File: src/rtl/framebuffer_arbiter_if.sv
// Bus bundle between the frame-buffer arbiter and its surroundings:
// display beam, pixel writer, single-port RAM and status.
interface framebuffer_arbiter_if #(
    parameter int unsigned ADDR_W     = 19,
    parameter int unsigned DATA_W     = 12,
    parameter int unsigned FIFO_DEPTH = 8
);
    localparam int unsigned CNT_W = $clog2(FIFO_DEPTH) + 1;

    // display side
    logic              iDE;
    logic [ADDR_W-1:0] iPos;
    logic [DATA_W-1:0] oPixel;
    logic              oPixelValid;

    // writer side
    logic              iWrValid;
    logic              oWrReady;
    logic [ADDR_W-1:0] iWrAddr;
    logic [DATA_W-1:0] iWrData;

    // RAM side
    logic [ADDR_W-1:0] oMemAddr;
    logic              oMemWe;
    logic [DATA_W-1:0] oMemWData;
    logic [DATA_W-1:0] iMemRData;

    // status
    logic [CNT_W-1:0]  oFifoCount;
    logic              oWrOverflow;

    // arbiter view
    modport slave (
        input  iDE, iPos, iWrValid, iWrAddr, iWrData, iMemRData,
        output oPixel, oPixelValid, oWrReady, oMemAddr, oMemWe, oMemWData,
               oFifoCount, oWrOverflow
    );

    // environment view (beam generator, writer, RAM)
    modport master (
        output iDE, iPos, iWrValid, iWrAddr, iWrData, iMemRData,
        input  oPixel, oPixelValid, oWrReady, oMemAddr, oMemWe, oMemWData,
               oFifoCount, oWrOverflow
    );
endinterface

File: src/rtl/framebuffer_arbiter.sv
// Frame-buffer arbiter: shares one single-port RAM between display scan-out
// (absolute priority while iDE is low) and a writer whose requests are queued
// in a small FWFT FIFO and drained during blanking. Scan-out pixels come back
// with a fixed latency of RD_LAT+2 cycles after the display request.
module framebuffer_arbiter #(
    parameter int unsigned ADDR_W     = 19,
    parameter int unsigned DATA_W     = 12,
    parameter int unsigned FIFO_DEPTH = 8,
    parameter int unsigned RD_LAT     = 1
) (
    input  logic                   iClk,
    input  logic                   iRst,
    framebuffer_arbiter_if.slave   bus
);
    localparam int unsigned PTR_W     = $clog2(FIFO_DEPTH);
    localparam int unsigned CNT_W     = $clog2(FIFO_DEPTH) + 1;
    localparam int unsigned OVF_W     = 10;
    localparam int unsigned OVF_LIMIT = 640;

    typedef enum logic [1:0] {
        GNT_IDLE = 2'd0,
        GNT_DISP = 2'd1,
        GNT_WR   = 2'd2
    } grant_e;

    // write FIFO storage and pointers
    logic [ADDR_W-1:0] fifo_addr_q [FIFO_DEPTH];
    logic [DATA_W-1:0] fifo_data_q [FIFO_DEPTH];
    logic [PTR_W-1:0]  wr_ptr_q, wr_ptr_d;
    logic [PTR_W-1:0]  rd_ptr_q, rd_ptr_d;
    logic [CNT_W-1:0]  count_q, count_d;

    // registered RAM port
    logic [ADDR_W-1:0] mem_addr_q, mem_addr_d;
    logic              mem_we_q, mem_we_d;
    logic [DATA_W-1:0] mem_wdata_q, mem_wdata_d;

    // read-tag pipeline: bit k marks a display read issued k+1 cycles ago
    logic [RD_LAT:0]   rd_vld_q, rd_vld_d;
    logic [DATA_W-1:0] pixel_q, pixel_d;
    logic              pixel_vld_q, pixel_vld_d;

    // overflow watchdog
    logic [OVF_W-1:0]  ovf_cnt_q, ovf_cnt_d;
    logic              ovf_q, ovf_d;

    grant_e            grant_c;
    logic              wr_ready_c;
    logic              push_c;
    logic              pop_c;
    logic              stall_c;

    // Ready depends only on the count register and reset, never on iWrValid.
    assign wr_ready_c = !iRst && (count_q < CNT_W'(FIFO_DEPTH));
    assign push_c     = bus.iWrValid && wr_ready_c;
    assign stall_c    = bus.iWrValid && (count_q == CNT_W'(FIFO_DEPTH));

    // Per-cycle grant: display first, then a queued write, otherwise idle.
    always_comb begin
        grant_c = GNT_IDLE;
        if (!bus.iDE) begin
            grant_c = GNT_DISP;
        end else if (count_q != '0) begin
            grant_c = GNT_WR;
        end
    end

    assign pop_c = (grant_c == GNT_WR);

    // Next-state for RAM port, FIFO bookkeeping, read pipeline and watchdog.
    always_comb begin
        mem_addr_d  = mem_addr_q;
        mem_we_d    = 1'b0;
        mem_wdata_d = mem_wdata_q;
        wr_ptr_d    = wr_ptr_q;
        rd_ptr_d    = rd_ptr_q;
        count_d     = count_q;
        ovf_cnt_d   = ovf_cnt_q;
        ovf_d       = ovf_q;

        case (grant_c)
            GNT_DISP: begin
                mem_addr_d = bus.iPos;
            end
            GNT_WR: begin
                mem_addr_d  = fifo_addr_q[rd_ptr_q];
                mem_wdata_d = fifo_data_q[rd_ptr_q];
                mem_we_d    = 1'b1;
            end
            default: begin
            end
        endcase

        if (push_c) begin
            wr_ptr_d = wr_ptr_q + PTR_W'(1);
        end
        if (pop_c) begin
            rd_ptr_d = rd_ptr_q + PTR_W'(1);
        end

        case ({push_c, pop_c})
            2'b10:   count_d = count_q + CNT_W'(1);
            2'b01:   count_d = count_q - CNT_W'(1);
            default: count_d = count_q;
        endcase

        // RAM data lines up with the oldest tag; non-read slots output black.
        rd_vld_d    = {rd_vld_q[RD_LAT-1:0], (grant_c == GNT_DISP)};
        pixel_vld_d = rd_vld_q[RD_LAT];
        pixel_d     = rd_vld_q[RD_LAT] ? bus.iMemRData : '0;

        // Sticky flag after a full line's worth of stalled write requests.
        if (stall_c) begin
            if (ovf_cnt_q == OVF_W'(OVF_LIMIT - 1)) begin
                ovf_d = 1'b1;
            end
            if (ovf_cnt_q != OVF_W'(OVF_LIMIT)) begin
                ovf_cnt_d = ovf_cnt_q + OVF_W'(1);
            end
        end else begin
            ovf_cnt_d = '0;
        end
    end

    // State registers with synchronous reset; reset drops queued writes and in-flight reads.
    always_ff @(posedge iClk) begin
        if (iRst) begin
            wr_ptr_q    <= '0;
            rd_ptr_q    <= '0;
            count_q     <= '0;
            mem_addr_q  <= '0;
            mem_we_q    <= 1'b0;
            mem_wdata_q <= '0;
            rd_vld_q    <= '0;
            pixel_q     <= '0;
            pixel_vld_q <= 1'b0;
            ovf_cnt_q   <= '0;
            ovf_q       <= 1'b0;
        end else begin
            wr_ptr_q    <= wr_ptr_d;
            rd_ptr_q    <= rd_ptr_d;
            count_q     <= count_d;
            mem_addr_q  <= mem_addr_d;
            mem_we_q    <= mem_we_d;
            mem_wdata_q <= mem_wdata_d;
            rd_vld_q    <= rd_vld_d;
            pixel_q     <= pixel_d;
            pixel_vld_q <= pixel_vld_d;
            ovf_cnt_q   <= ovf_cnt_d;
            ovf_q       <= ovf_d;
        end
    end

    // FIFO payload storage; contents are meaningless once pointers are reset.
    always_ff @(posedge iClk) begin
        if (push_c) begin
            fifo_addr_q[wr_ptr_q] <= bus.iWrAddr;
            fifo_data_q[wr_ptr_q] <= bus.iWrData;
        end
    end

    assign bus.oWrReady    = wr_ready_c;
    assign bus.oMemAddr    = mem_addr_q;
    assign bus.oMemWe      = mem_we_q;
    assign bus.oMemWData   = mem_wdata_q;
    assign bus.oPixel      = pixel_q;
    assign bus.oPixelValid = pixel_vld_q;
    assign bus.oFifoCount  = count_q;
    assign bus.oWrOverflow = ovf_q;

endmodule

File: src/flat_wrapper.sv
// flat-port wrapper written by rule: the top's interface ports become plain ports
module framebuffer_arbiter_flat 
#(
    parameter int unsigned ADDR_W     = 19,
    parameter int unsigned DATA_W     = 12,
    parameter int unsigned FIFO_DEPTH = 8,
    parameter int unsigned RD_LAT     = 1
)
  (iClk, iRst, bus_iDE, bus_iPos, bus_iWrValid, bus_iWrAddr, bus_iWrData, bus_iMemRData, bus_oPixel, bus_oPixelValid, bus_oWrReady, bus_oMemAddr, bus_oMemWe, bus_oMemWData, bus_oFifoCount, bus_oWrOverflow);
  framebuffer_arbiter_if #(.ADDR_W(ADDR_W), .DATA_W(DATA_W), .FIFO_DEPTH(FIFO_DEPTH)) bus_i ();
  input  logic iClk;
  input  logic iRst;
  input wire logic [$bits(bus_i.iDE)-1:0] bus_iDE;
  input wire logic [$bits(bus_i.iPos)-1:0] bus_iPos;
  input wire logic [$bits(bus_i.iWrValid)-1:0] bus_iWrValid;
  input wire logic [$bits(bus_i.iWrAddr)-1:0] bus_iWrAddr;
  input wire logic [$bits(bus_i.iWrData)-1:0] bus_iWrData;
  input wire logic [$bits(bus_i.iMemRData)-1:0] bus_iMemRData;
  output wire logic [$bits(bus_i.oPixel)-1:0] bus_oPixel;
  output wire logic [$bits(bus_i.oPixelValid)-1:0] bus_oPixelValid;
  output wire logic [$bits(bus_i.oWrReady)-1:0] bus_oWrReady;
  output wire logic [$bits(bus_i.oMemAddr)-1:0] bus_oMemAddr;
  output wire logic [$bits(bus_i.oMemWe)-1:0] bus_oMemWe;
  output wire logic [$bits(bus_i.oMemWData)-1:0] bus_oMemWData;
  output wire logic [$bits(bus_i.oFifoCount)-1:0] bus_oFifoCount;
  output wire logic [$bits(bus_i.oWrOverflow)-1:0] bus_oWrOverflow;
  assign bus_i.iDE = bus_iDE;
  assign bus_i.iPos = bus_iPos;
  assign bus_i.iWrValid = bus_iWrValid;
  assign bus_i.iWrAddr = bus_iWrAddr;
  assign bus_i.iWrData = bus_iWrData;
  assign bus_i.iMemRData = bus_iMemRData;
  assign bus_oPixel = bus_i.oPixel;
  assign bus_oPixelValid = bus_i.oPixelValid;
  assign bus_oWrReady = bus_i.oWrReady;
  assign bus_oMemAddr = bus_i.oMemAddr;
  assign bus_oMemWe = bus_i.oMemWe;
  assign bus_oMemWData = bus_i.oMemWData;
  assign bus_oFifoCount = bus_i.oFifoCount;
  assign bus_oWrOverflow = bus_i.oWrOverflow;
  framebuffer_arbiter #(.ADDR_W(ADDR_W), .DATA_W(DATA_W), .FIFO_DEPTH(FIFO_DEPTH), .RD_LAT(RD_LAT)) u_core (.iClk(iClk), .iRst(iRst), .bus(bus_i));
endmodule
File: config.mk
export PLATFORM = ihp-sg13g2
export DESIGN_NAME = framebuffer_arbiter_flat
export DESIGN_NICKNAME = d
export VERILOG_FILES = /design/src/rtl/framebuffer_arbiter_if.sv /design/src/rtl/framebuffer_arbiter.sv /design/src/flat_wrapper.sv
export SDC_FILE = /design/constraint.sdc
export NUM_CORES = 1
export LEC_CHECK = 0
export BUFFER_PORTS_ARGS = -buffer_cell sg13g2_buf_2
export CAP_MARGIN = 25
export CORE_MARGIN = 25
export CORE_UTILIZATION = 31
export CTS_CLUSTER_DIAMETER = 40
export DETAILED_ROUTE_END_ITERATION = 7
export MAX_ROUTING_LAYER = Metal4
export PLACE_DENSITY = 0.49
export SYNTH_ARGS = -nofsm -noshare
export SYNTH_HDL_FRONTEND = slang
export SYNTH_SLANG_ARGS = --single-unit
File: constraint.sdc
create_clock -name iClk -period 1.1 [get_ports iClk]
set_input_delay 0.22 -clock iClk [delete_from_list [all_inputs] [get_ports iClk]]
set_output_delay 0.22 -clock iClk [all_outputs]
set_load 0.01 [all_outputs]
==> flow_summary.ini, run 1 <==
[outcome]
status = finished with violations
violations = max-fanout violations

[floorplanning]
die_x_um = 342
floorplan.io_pins = 117
die_h_um = 342
core-area_sq_um = 83600
start_util = 0.316
std_cell_rows = 76
die-area_sq_um = 117000
tap_cells = 0

[clocking]
cts_max_level = 4
cts-root-buf = buf_16
cts.path.max_buffers = 3
cts.sinks = 319
cts_buffers = 99
clk_latency_ns = 0.34
clk_pin_slew_ns = 0.02
cts_tree = built

[placed_design]
gp_congestion = 0.632
placed_area_sq_um = 31000
post-place-ws_ns = -0.213
io_buffer_count = 116
dp.cells = 1486
dpl.hpwl_mm = 37.6

[logic_synthesis]
synth_area_sq_um = 26400
avgSynthCellArea_sq_um = 26.0
syn-instance-count = 1016
ys_seq_elements = 319
ys_seq_area_frac = 0.593
synth_warnings = 1
synth.distinct_cells = 35

[layout]
syn_to_final_growth_pct = 41.1
layout-drive-gt1-share = 0.227
nNetsFinal = 1673
mostFrequentLayoutCells = 319 x tiehi, 314 x dfrbpq_1, 307 x mux2_1, 133 x buf_16, 131 x buf_2
final_cells = 1673
antenna_cells = 0
postLayoutCellArea_sq_um = 37200
num-fill-cells = 4688
final_common_cell = tiehi

[critical_path]
r2r_end = u_core.bus.oMemAddr[6]$_SDFFE_PP0P_
path_common_cell = buf_8
rr_worst_depth = 7
critPathKind = register to register
start_kind = register
slowest_delay_ns = 0.20
critical_path.top_delay_family = multiplexers
arrival_ns = 1.30
crit_required_ns = 1.32
crit_fanout = 8
critPathSlowestCell = dfrbpq_1
rrSetupSlack_ns = 0.02
endpoint_kind = register
worstPathCellList = buf_8 > buf_8 > buf_2 > mux2_1 > mux4_1 > nand2_1 > o21ai_1
cp_num_buf_inv = 3

[sta]
drv_fanout = 1
final-setup-viol-count = 0
setup_ws_ns = 0.0160
tightestPinTransition_ns = 0.286
relSlewSlack = 0.886
fin_crit_sh = 0.985
rsz0062_at_grt = true
skew_ns = 0.0167
min_period_ns = 1.08
finalMaxSlewViolations = 0
hold_violations = 0
fmax_ghz = 0.922

[routing]
dr.pass1.iters = 4
drc = 0
vias = 8825
drtIter0Drc = 264
totalWireLength_mm = 51.6
drt-wirelength-per-cell_um = 30.8
vias_per_cell = 5.27
ant_nets = 0

[global_routing]
grt_overflow = 0
globalRouteTotalUtil = 0.0814
grt_max_degree = 17
antenna_found_initial = 0
grt_pass1_vias = 10100
grt_pass1_wl_mm = 77.0

[job]
cap_violations = 0

[min_path]
min_path_type = input port to register
min_to = u_core.bus.oPixel[2]$_SDFF_PP0_
worstHoldStart = bus_iMemRData[2]
hold_depth = 2

[power_and_ir_drop]
powerDensity_nw_per_um2 = 1130
p_leak_nw = 3240
max-vdd-ir-drop_uv = 33500
[metrics by stage]
step / util / setup TNS [ns] / hold slack (ns) / total power [mW]
after CTS: 0.440 / 0 / 0.00101 / 42.3
after global placement: 0.371 / -35.29 / 0.248 / 21.0
final: 0.445 / 0 / 0.0587 / 42.1
after global routing: 0.445 / -0.432 / 0.00998 / 43.3
after floorplan: - / -1.61 / 0.246 / 19.8
after detailed placement: 0.371 / -34.96 / 0.253 / 21.1
[synthesized netlist by cell type]
cell | number | share of area
dfrbpq_1 | 319 | 0.59
mux2_1 | 307 | 0.21
buf_1 | 60 | 0.017
mux4_1 | 48 | 0.069
a21oi_1 | 34 | 0.012
o21ai_1 | 34 | 0.012
buf_4 | 26 | 0.014
nor2_1 | 25 | 0.0069
nor2b_1 | 21 | 0.0072
nand2_1 | 20 | 0.0055
a22oi_1 | 17 | 0.0070
and2_1 | 16 | 0.0055
buf_2 | 16 | 0.0055
xor2_1 | 10 | 0.0055
buf_8 | 9 | 0.0080
inv_1 | 9 | 0.0019
nand3_1 | 8 | 0.0028
a221oi_1 | 4 | 0.0022
and3_1 | 4 | 0.0019
xnor2_1 | 4 | 0.0022
nand2b_1 | 3 | 0.0010
nand4_1 | 3 | 0.0012
nor3_1 | 3 | 0.0010
nor4_1 | 3 | 0.0012
nand2_2 | 2 | 0.00083
or4_1 | 2 | 0.0011
a21o_1 | 1 | 0.00048
and4_1 | 1 | 0.00055
nand3b_1 | 1 | 0.00048
nor2_2 | 1 | 0.00041
nor2b_2 | 1 | 0.00048
nor3_2 | 1 | 0.00062
or2_1 | 1 | 0.00034
or3_1 | 1 | 0.00048
tiehi | 1 | 0.00028
[metal layers]
| metal | wire, um | track usage | vias to the layer above |
|---|---|---|---|
| Metal1 | - | - | 4912 |
| Metal2 | 27100 | 0.137 | 3886 |
| Metal3 | 24300 | 0.102 | 27 |
| Metal4 | 143 | 0 | 0 |
| Metal5 | 0 | - | - |
[timing repair]
item                                    in CTS  in global routing
setup buffers                                2                  7
pin swaps                                    4                  5
hold buffers                                 8                  3
resized for setup                            6                 31
endpoints found under the setup margin      65                110
hold endpoints to repair                     8                  3
[cell families (layout without fill, tap and decap cells)]
group / Yosys count / count (layout) / share of synthesized area
xor+xnor: 14 / 14 / 0.00771
buf+inv: 120 / 459 / 0.0462
compound gates: 90 / 90 / 0.0331
simple gates: 117 / 117 / 0.0396
mux: 355 / 355 / 0.281
other cells: 1 / 319 / 0.000275
flops: 319 / 319 / 0.593
[state kept, by name, summed over array words and instances, names as in the netlist, named ones only]
name and flops:
u_core.wr_ptr_q 3, u_core.bus.oMemWData 12, u_core.bus.oMemWe 1, u_core.bus.oPixel 12, u_core.bus.oFifoCount 4, u_core.rd_vld_q 2, u_core.fifo_data_q 96, u_core.bus.oMemAddr 19
u_core.bus.oWrOverflow 1, u_core.rd_ptr_q 3, u_core.ovf_cnt_q 10, u_core.fifo_addr_q 152, u_core.bus.oPixelValid 1
[where the power goes]
part,internal [mW],switching (mW),total [mW]
registers,17.1,0.374,17.5
logic,2.07,1.38,3.45
clock network,15.7,5.44,21.1
[how the worst max path moves through the flow]
stage               cells after the start  slack [ns]                                   from                                    end
finish                                  7        0.02                               register    u_core.bus.oMemAddr[6]$_SDFFE_PP0P_
global route                            6       -0.04  u_core.bus.oFifoCount[3]$_SDFFE_PP0P_    u_core.fifo_addr_q[3][13]$_DFFE_PP_
CTS                                     5       0.003  u_core.bus.oFifoCount[3]$_SDFFE_PP0P_  u_core.bus.oFifoCount[2]$_SDFFE_PP0P_
detailed placement                      7       -0.21                           bus_iWrValid     u_core.fifo_addr_q[7][6]$_DFFE_PP_
global placement                        7       -0.21                           bus_iWrValid     u_core.fifo_addr_q[7][6]$_DFFE_PP_
floorplan                               8       -0.03                                   iRst    u_core.fifo_addr_q[2][14]$_DFFE_PP_
[final cells by class]
type | count | area (sq um) | area share
flip-flops and latches | 319 | 15600 | 0.420
multi-input cells | 576 | 9560 | 0.257
clock buffers | 121 | 5360 | 0.144
repair buffers | 283 | 3990 | 0.107
tie cells | 319 | 2320 | 0.0622
clock inverters | 46 | 312 | 0.00838
inverters | 9 | 50.8 | 0.00136
No activity file was read; power rests on OpenSTA's default activity.
==> run 2, diff against run 1 <==
==> constraint.sdc (replaced) <==
create_clock -name iClk -period 1.1 [get_ports iClk]
set_input_delay 0.11 -clock iClk [delete_from_list [all_inputs] [get_ports iClk]]
set_output_delay 0.11 -clock iClk [all_outputs]
set_load 0.01 [all_outputs]
==> run 2 against run 1 <==
Net effect: the flow finishes with violations (max-fanout violations, negative setup slack); die area stayed put; sequential share of layout area is 1.3 points lower; clock skew is 0.011 ns lower; global-route usage is 0.089 points lower; clock-buffer cell count is 9 higher; power is 1.9% higher; register-to-register slack worse by 0.04 ns; critical endpoint is now u_core.bus.oFifoCount[2]$_SDFFE_PP0P_; wire length hardly changed; highest routed layer unchanged; worst setup slack worse by 0.042 ns; combinational power is 6.1% higher.
==> flow_summary.ini, run 2 (synthesis results as in run 1) <==
[power_and_ir_drop]
p_leak_nw = 3180
internal-power_mw = 35.6
switching_share = 0.171
combPwrFrac = 0.085
max-vdd-ir-drop_uv = 21400
finalPower_mw = 42.9
powerDensity_nw_per_um2 = 1120
pwr-share-seq = 0.408
clock_power_share = 0.507
switchingPower_mw = 7.32

[global_routing]
globalRouteTotalUtil = 0.0805
grt_pass1_vias = 10400
grt_pass1_wl_mm = 77.3
grt_max_degree = 17
grt_overflow = 0
antenna_found_initial = 0

[routing]
vias = 9018
dr.pass1.iters = 4
drc = 0
totalWireLength_mm = 51.6
ant_nets = 0
drt-wirelength-per-cell_um = 29.6
drtIter0Drc = 299
vias_per_cell = 5.17

[critical_path]
critPathKind = register to register
start_kind = register
endpoint_kind = register
crit_fanout = 5
crit_required_ns = 1.31
arrival_ns = 1.34

[sta]
min_period_ns = 1.13
hold_violations = 0
fmax_ghz = 0.888
drv_fanout = 1
setup_ws_ns = -0.0257
fin_hold_ws_ns = 0.0467
final-setup-viol-count = 2
finalMaxSlewViolations = 0
rsz0062_at_grt = true
fin_crit_sh = 1.02
skew_ns = 0.00586
tightestPinTransition_ns = 0.213
relSlewSlack = 0.915

[layout]
largest_reg_flops = 152
nNetsFinal = 1738
postLayoutCellArea_sq_um = 38400
final_common_cell = tiehi
largest-register = u_core.fifo_addr_q
antenna_cells = 0
syn_to_final_growth_pct = 45.6
mostFrequentLayoutCells = 319 x tiehi, 316 x dfrbpq_1, 307 x mux2_1, 137 x buf_2, 131 x buf_16
layout-drive-gt1-share = 0.234

[placed_design]
placed_area_sq_um = 31000
dpl.hpwl_mm = 37.5
gp_congestion = 0.633
post-place-ws_ns = -0.0674
io_buffer_count = 116

[floorplanning]
core-area_sq_um = 83600
die_h_um = 342
die-area_sq_um = 117000
tap_cells = 0
start_util = 0.316
floorplan.io_pins = 117
die_x_um = 342
std_cell_rows = 76

[min_path]
min_path_type = input port to register

[job]
cap_violations = 0

[clocking]
cts-root-buf = buf_16
cts.sinks = 319
cts.path.max_buffers = 3
clk_pin_slew_ns = 0.02
clk_latency_ns = 0.33
cts_tree = built
cts_buffers = 100
cts_max_level = 4

[outcome]
status = finished with violations
violations = max-fanout violations, negative setup slack
run 2: changes by cell type in the layout (fill, tap and decap cells not counted), sizes merged:
cell / change
dlygate4sd3: +44
inv: -2
buf: +29
run 2: worst paths after layout:
| check | end | from | slack [ns] | cells after the start |
|---|---|---|---|---|
| max | u_core.bus.oFifoCount[2]$_SDFFE_PP0P_ | u_core.bus.oFifoCount[3]$_SDFFE_PP0P_ | -0.03 | 5 |
| min | u_core.fifo_data_q[1][1]$_DFFE_PP_ | bus_iWrData[1] | 0.05 | 2 |
| max reg2reg | u_core.bus.oFifoCount[2]$_SDFFE_PP0P_ | u_core.bus.oFifoCount[3]$_SDFFE_PP0P_ | -0.03 | 5 |
| min reg2reg | u_core.rd_vld_q[1]$_SDFF_PP0_ | u_core.rd_vld_q[0]$_SDFF_PP0_ | 0.25 | 1 |
run 2: layer usage:
layer   vias to the layer above  routed length, um  track usage
Metal5                        -                  0            -
Metal4                        0                269            0
Metal3                       32              23600       0.0977
Metal2                     3955              27700        0.139
Metal1                     5031                  -            -
run 2: metrics by stage:
step | std cells | setup TNS (ns) | utilization
after detailed placement | 1495 | -2.87 | 0.372
after CTS | 1733 | -0.212 | 0.456
after global routing | 1744 | -2.33 | 0.459
final | 1744 | -0.0259 | 0.459
after floorplan | 1334 | 0 | -
after global placement | 1495 | -2.02 | 0.372
run 2: area by class of cell:
cell class              count  area (sq um)
tie cells                 319          2320
inverters                   9          49.0
fillers                  4664         45200
repair buffers            347          4930
clock buffers             130          5550
multi-input cells         576          9600
clock inverters            44           310
flip-flops and latches    319         15600
run 2: critical path: stages (launching register included):
cell	delay [ns]
dfrbpq_2	0.20
or4_1	0.27
and2_2	0.14
buf_8	0.08
a22oi_1	0.12
mux2_1	0.19
run 2: power groups by stage:
stage	combinational (mW)	clock, mW	sequential (mW)
floorplan	2.31	0	17.5
global placement	3.41	0	17.6
detailed placement	3.41	0	17.6
CTS	3.68	21.9	17.5
global route	4.01	22.6	17.6
finish	3.66	21.7	17.5
run 2: repair_timing:
item | 4_1_cts | 5_1_grt
endpoints found under the hold margin | 174 | 0
endpoints found under the setup margin | 140 | 135
setup buffers | 9 | 11
gates resized for setup | 34 | 24
pin swaps | 3 | 9
hold buffers | 55 | 0
==> run 3, diff against run 2 <==
Settings changed: CTS_CLUSTER_SIZE from default to 8, REMOVE_ABC_BUFFERS from default to 1.
==> run 3 against run 2 <==
Net effect: the flow still finishes with violations (max-fanout violations, negative setup slack); register-to-register slack about the same; wire length increased by 1.4%; largest power group unchanged; highest routed layer unchanged; first-iteration DRC count grew 16%; sequential cell count unchanged; hold slack lost 0.0016 ns; clock power fell by 2%.
==> flow_summary.ini, run 3 (synthesis results as in run 1) <==
[global_routing]
grt_pass1_vias = 10400
grt_max_degree = 17
grt_pass1_wl_mm = 77.9
antenna_found_initial = 0
grt_overflow = 0
globalRouteTotalUtil = 0.0818

[critical_path]
arrival_ns = 1.34
worstPathCellList = buf_1 > inv_2 > and3_2 > nand3_1 > buf_4 > buf_2 > mux2_1
crit_required_ns = 1.31
critPathSlowestCell = dfrbpq_2
rrSetupSlack_ns = -0.03
critPathKind = register to register
crit_fanout = 4
slowest_delay_ns = 0.18
start_kind = register
endpoint_kind = register

[sta]
drv_fanout = 1
fmax_ghz = 0.886
rsz0062_at_grt = true
fin_crit_sh = 1.03
hold_violations = 0
setup_ws_ns = -0.0281
min_period_ns = 1.13
skew_ns = 0.0141
final-setup-viol-count = 28
setup_tns_ns = -0.275
relSlewSlack = 0.877
finalMaxSlewViolations = 0
tightestPinTransition_ns = 0.309

[layout]
nNetsFinal = 1749
antenna_cells = 0
syn_to_final_growth_pct = 46.5
largest_reg_flops = 152
mostFrequentLayoutCells = 319 x tiehi, 315 x dfrbpq_1, 307 x mux2_1, 146 x buf_2, 142 x buf_16
layout-drive-gt1-share = 0.236
final_cells = 1748
final_common_cell = tiehi
largest-register = u_core.fifo_addr_q
num-fill-cells = 4649

[floorplanning]
die_h_um = 342
std_cell_rows = 76
die-area_sq_um = 117000
start_util = 0.316
die_x_um = 342
floorplan.io_pins = 117
tap_cells = 0
core-area_sq_um = 83600

[min_path]
min_path_type = input port to register

[clocking]
cts_max_level = 4
cts_tree = built
cts.sinks = 319
cts-root-buf = buf_16
clk_latency_ns = 0.34
cts.path.max_buffers = 3
clk_pin_slew_ns = 0.02
cts_buffers = 102

[outcome]
status = finished with violations
violations = max-fanout violations, negative setup slack

[power_and_ir_drop]
powerDensity_nw_per_um2 = 1100
p_leak_nw = 3170
max-vdd-ir-drop_uv = 28700

[placed_design]
dp.cells = 1496
post-place-ws_ns = -0.0978
dpl.hpwl_mm = 37.8
io_buffer_count = 116
gp_congestion = 0.633

[routing]
drt-wirelength-per-cell_um = 29.9
vias_per_cell = 5.30
drc = 0
vias = 9258
dr.pass1.iters = 4
drtIter0Drc = 346
ant_nets = 0
totalWireLength_mm = 52.3

[job]
cap_violations = 0
==> run 3: cell count changes in the layout (fill, tap and decap cells not counted), sizes merged <==
cell	delta
buf	+7
dlygate4sd3	-3
==> run 3: worst paths after layout <==
| kind | cells past startpoint | startpoint | endpoint |
|---|---|---|---|
| max reg2reg | 7 | u_core.bus.oFifoCount[3]$_SDFFE_PP0P_ | u_core.fifo_addr_q[7][15]$_DFFE_PP_ |
| min reg2reg | 1 | u_core.rd_vld_q[0]$_SDFF_PP0_ | u_core.rd_vld_q[1]$_SDFF_PP0_ |
| min | 2 | bus_iWrData[10] | u_core.fifo_data_q[1][10]$_DFFE_PP_ |
| max | 7 | u_core.bus.oFifoCount[3]$_SDFFE_PP0P_ | u_core.fifo_addr_q[7][15]$_DFFE_PP_ |
==> run 3: where the power goes <==
group	total (mW)	switching [mW]	internal, mW
combinational	3.70	1.41	2.29
clock	21.3	5.47	15.8
sequential	17.5	0.386	17.1
total	42.5	7.27	35.2
==> run 3: layout make-up <==
cell class | count | area [sq um] | area share
Sequential cell | 319 | 15600 | 0.405
Multi-Input combinational cell | 576 | 9590 | 0.248
Clock buffer | 125 | 5410 | 0.140
Timing Repair Buffer | 356 | 5330 | 0.138
Tie cell | 319 | 2320 | 0.0599
Clock inverter | 44 | 299 | 0.00775
Inverter | 9 | 50.8 | 0.00132
==> run 3: stage by stage <==
step	hold WS, ns	utilization	total power, mW	cell area (sq um)
floorplan	0.163	-	19.7	27500
global placement	0.250	0.371	21.0	31000
detailed placement	0.249	0.371	21.1	31000
CTS	0.0000584	0.449	42.6	37500
global route	0.00321	0.462	43.7	38600
finish	0.0451	0.462	42.5	38600
==> run 3: per-layer routing <==
layer | wire [um] | global-route usage | part of all wire | up-vias
Metal5 | 0 | - | 0 | -
Metal4 | 320 | 0 | 0.0061 | 0
Metal3 | 24300 | 0.102 | 0.47 | 46
Metal2 | 27700 | 0.139 | 0.53 | 4171
Metal1 | - | - | - | 5041
==> run 3: critical path, delay by kind of cell (launching register included) <==
kind | cells | cell delay, ns
buffers and inverters | 4 | 0.37
flip-flops | 1 | 0.18
multiplexers | 1 | 0.13
AND/OR/NAND/NOR | 2 | 0.32
==> run 3: repair_timing <==
action / CTS / global route
pin swaps: 2 / 11
endpoints found under the hold margin: 95 / 21
gates resized for setup: 10 / 84
setup buffers: 2 / 31
setup endpoints to repair: 105 / 267
hold buffers: 47 / 5
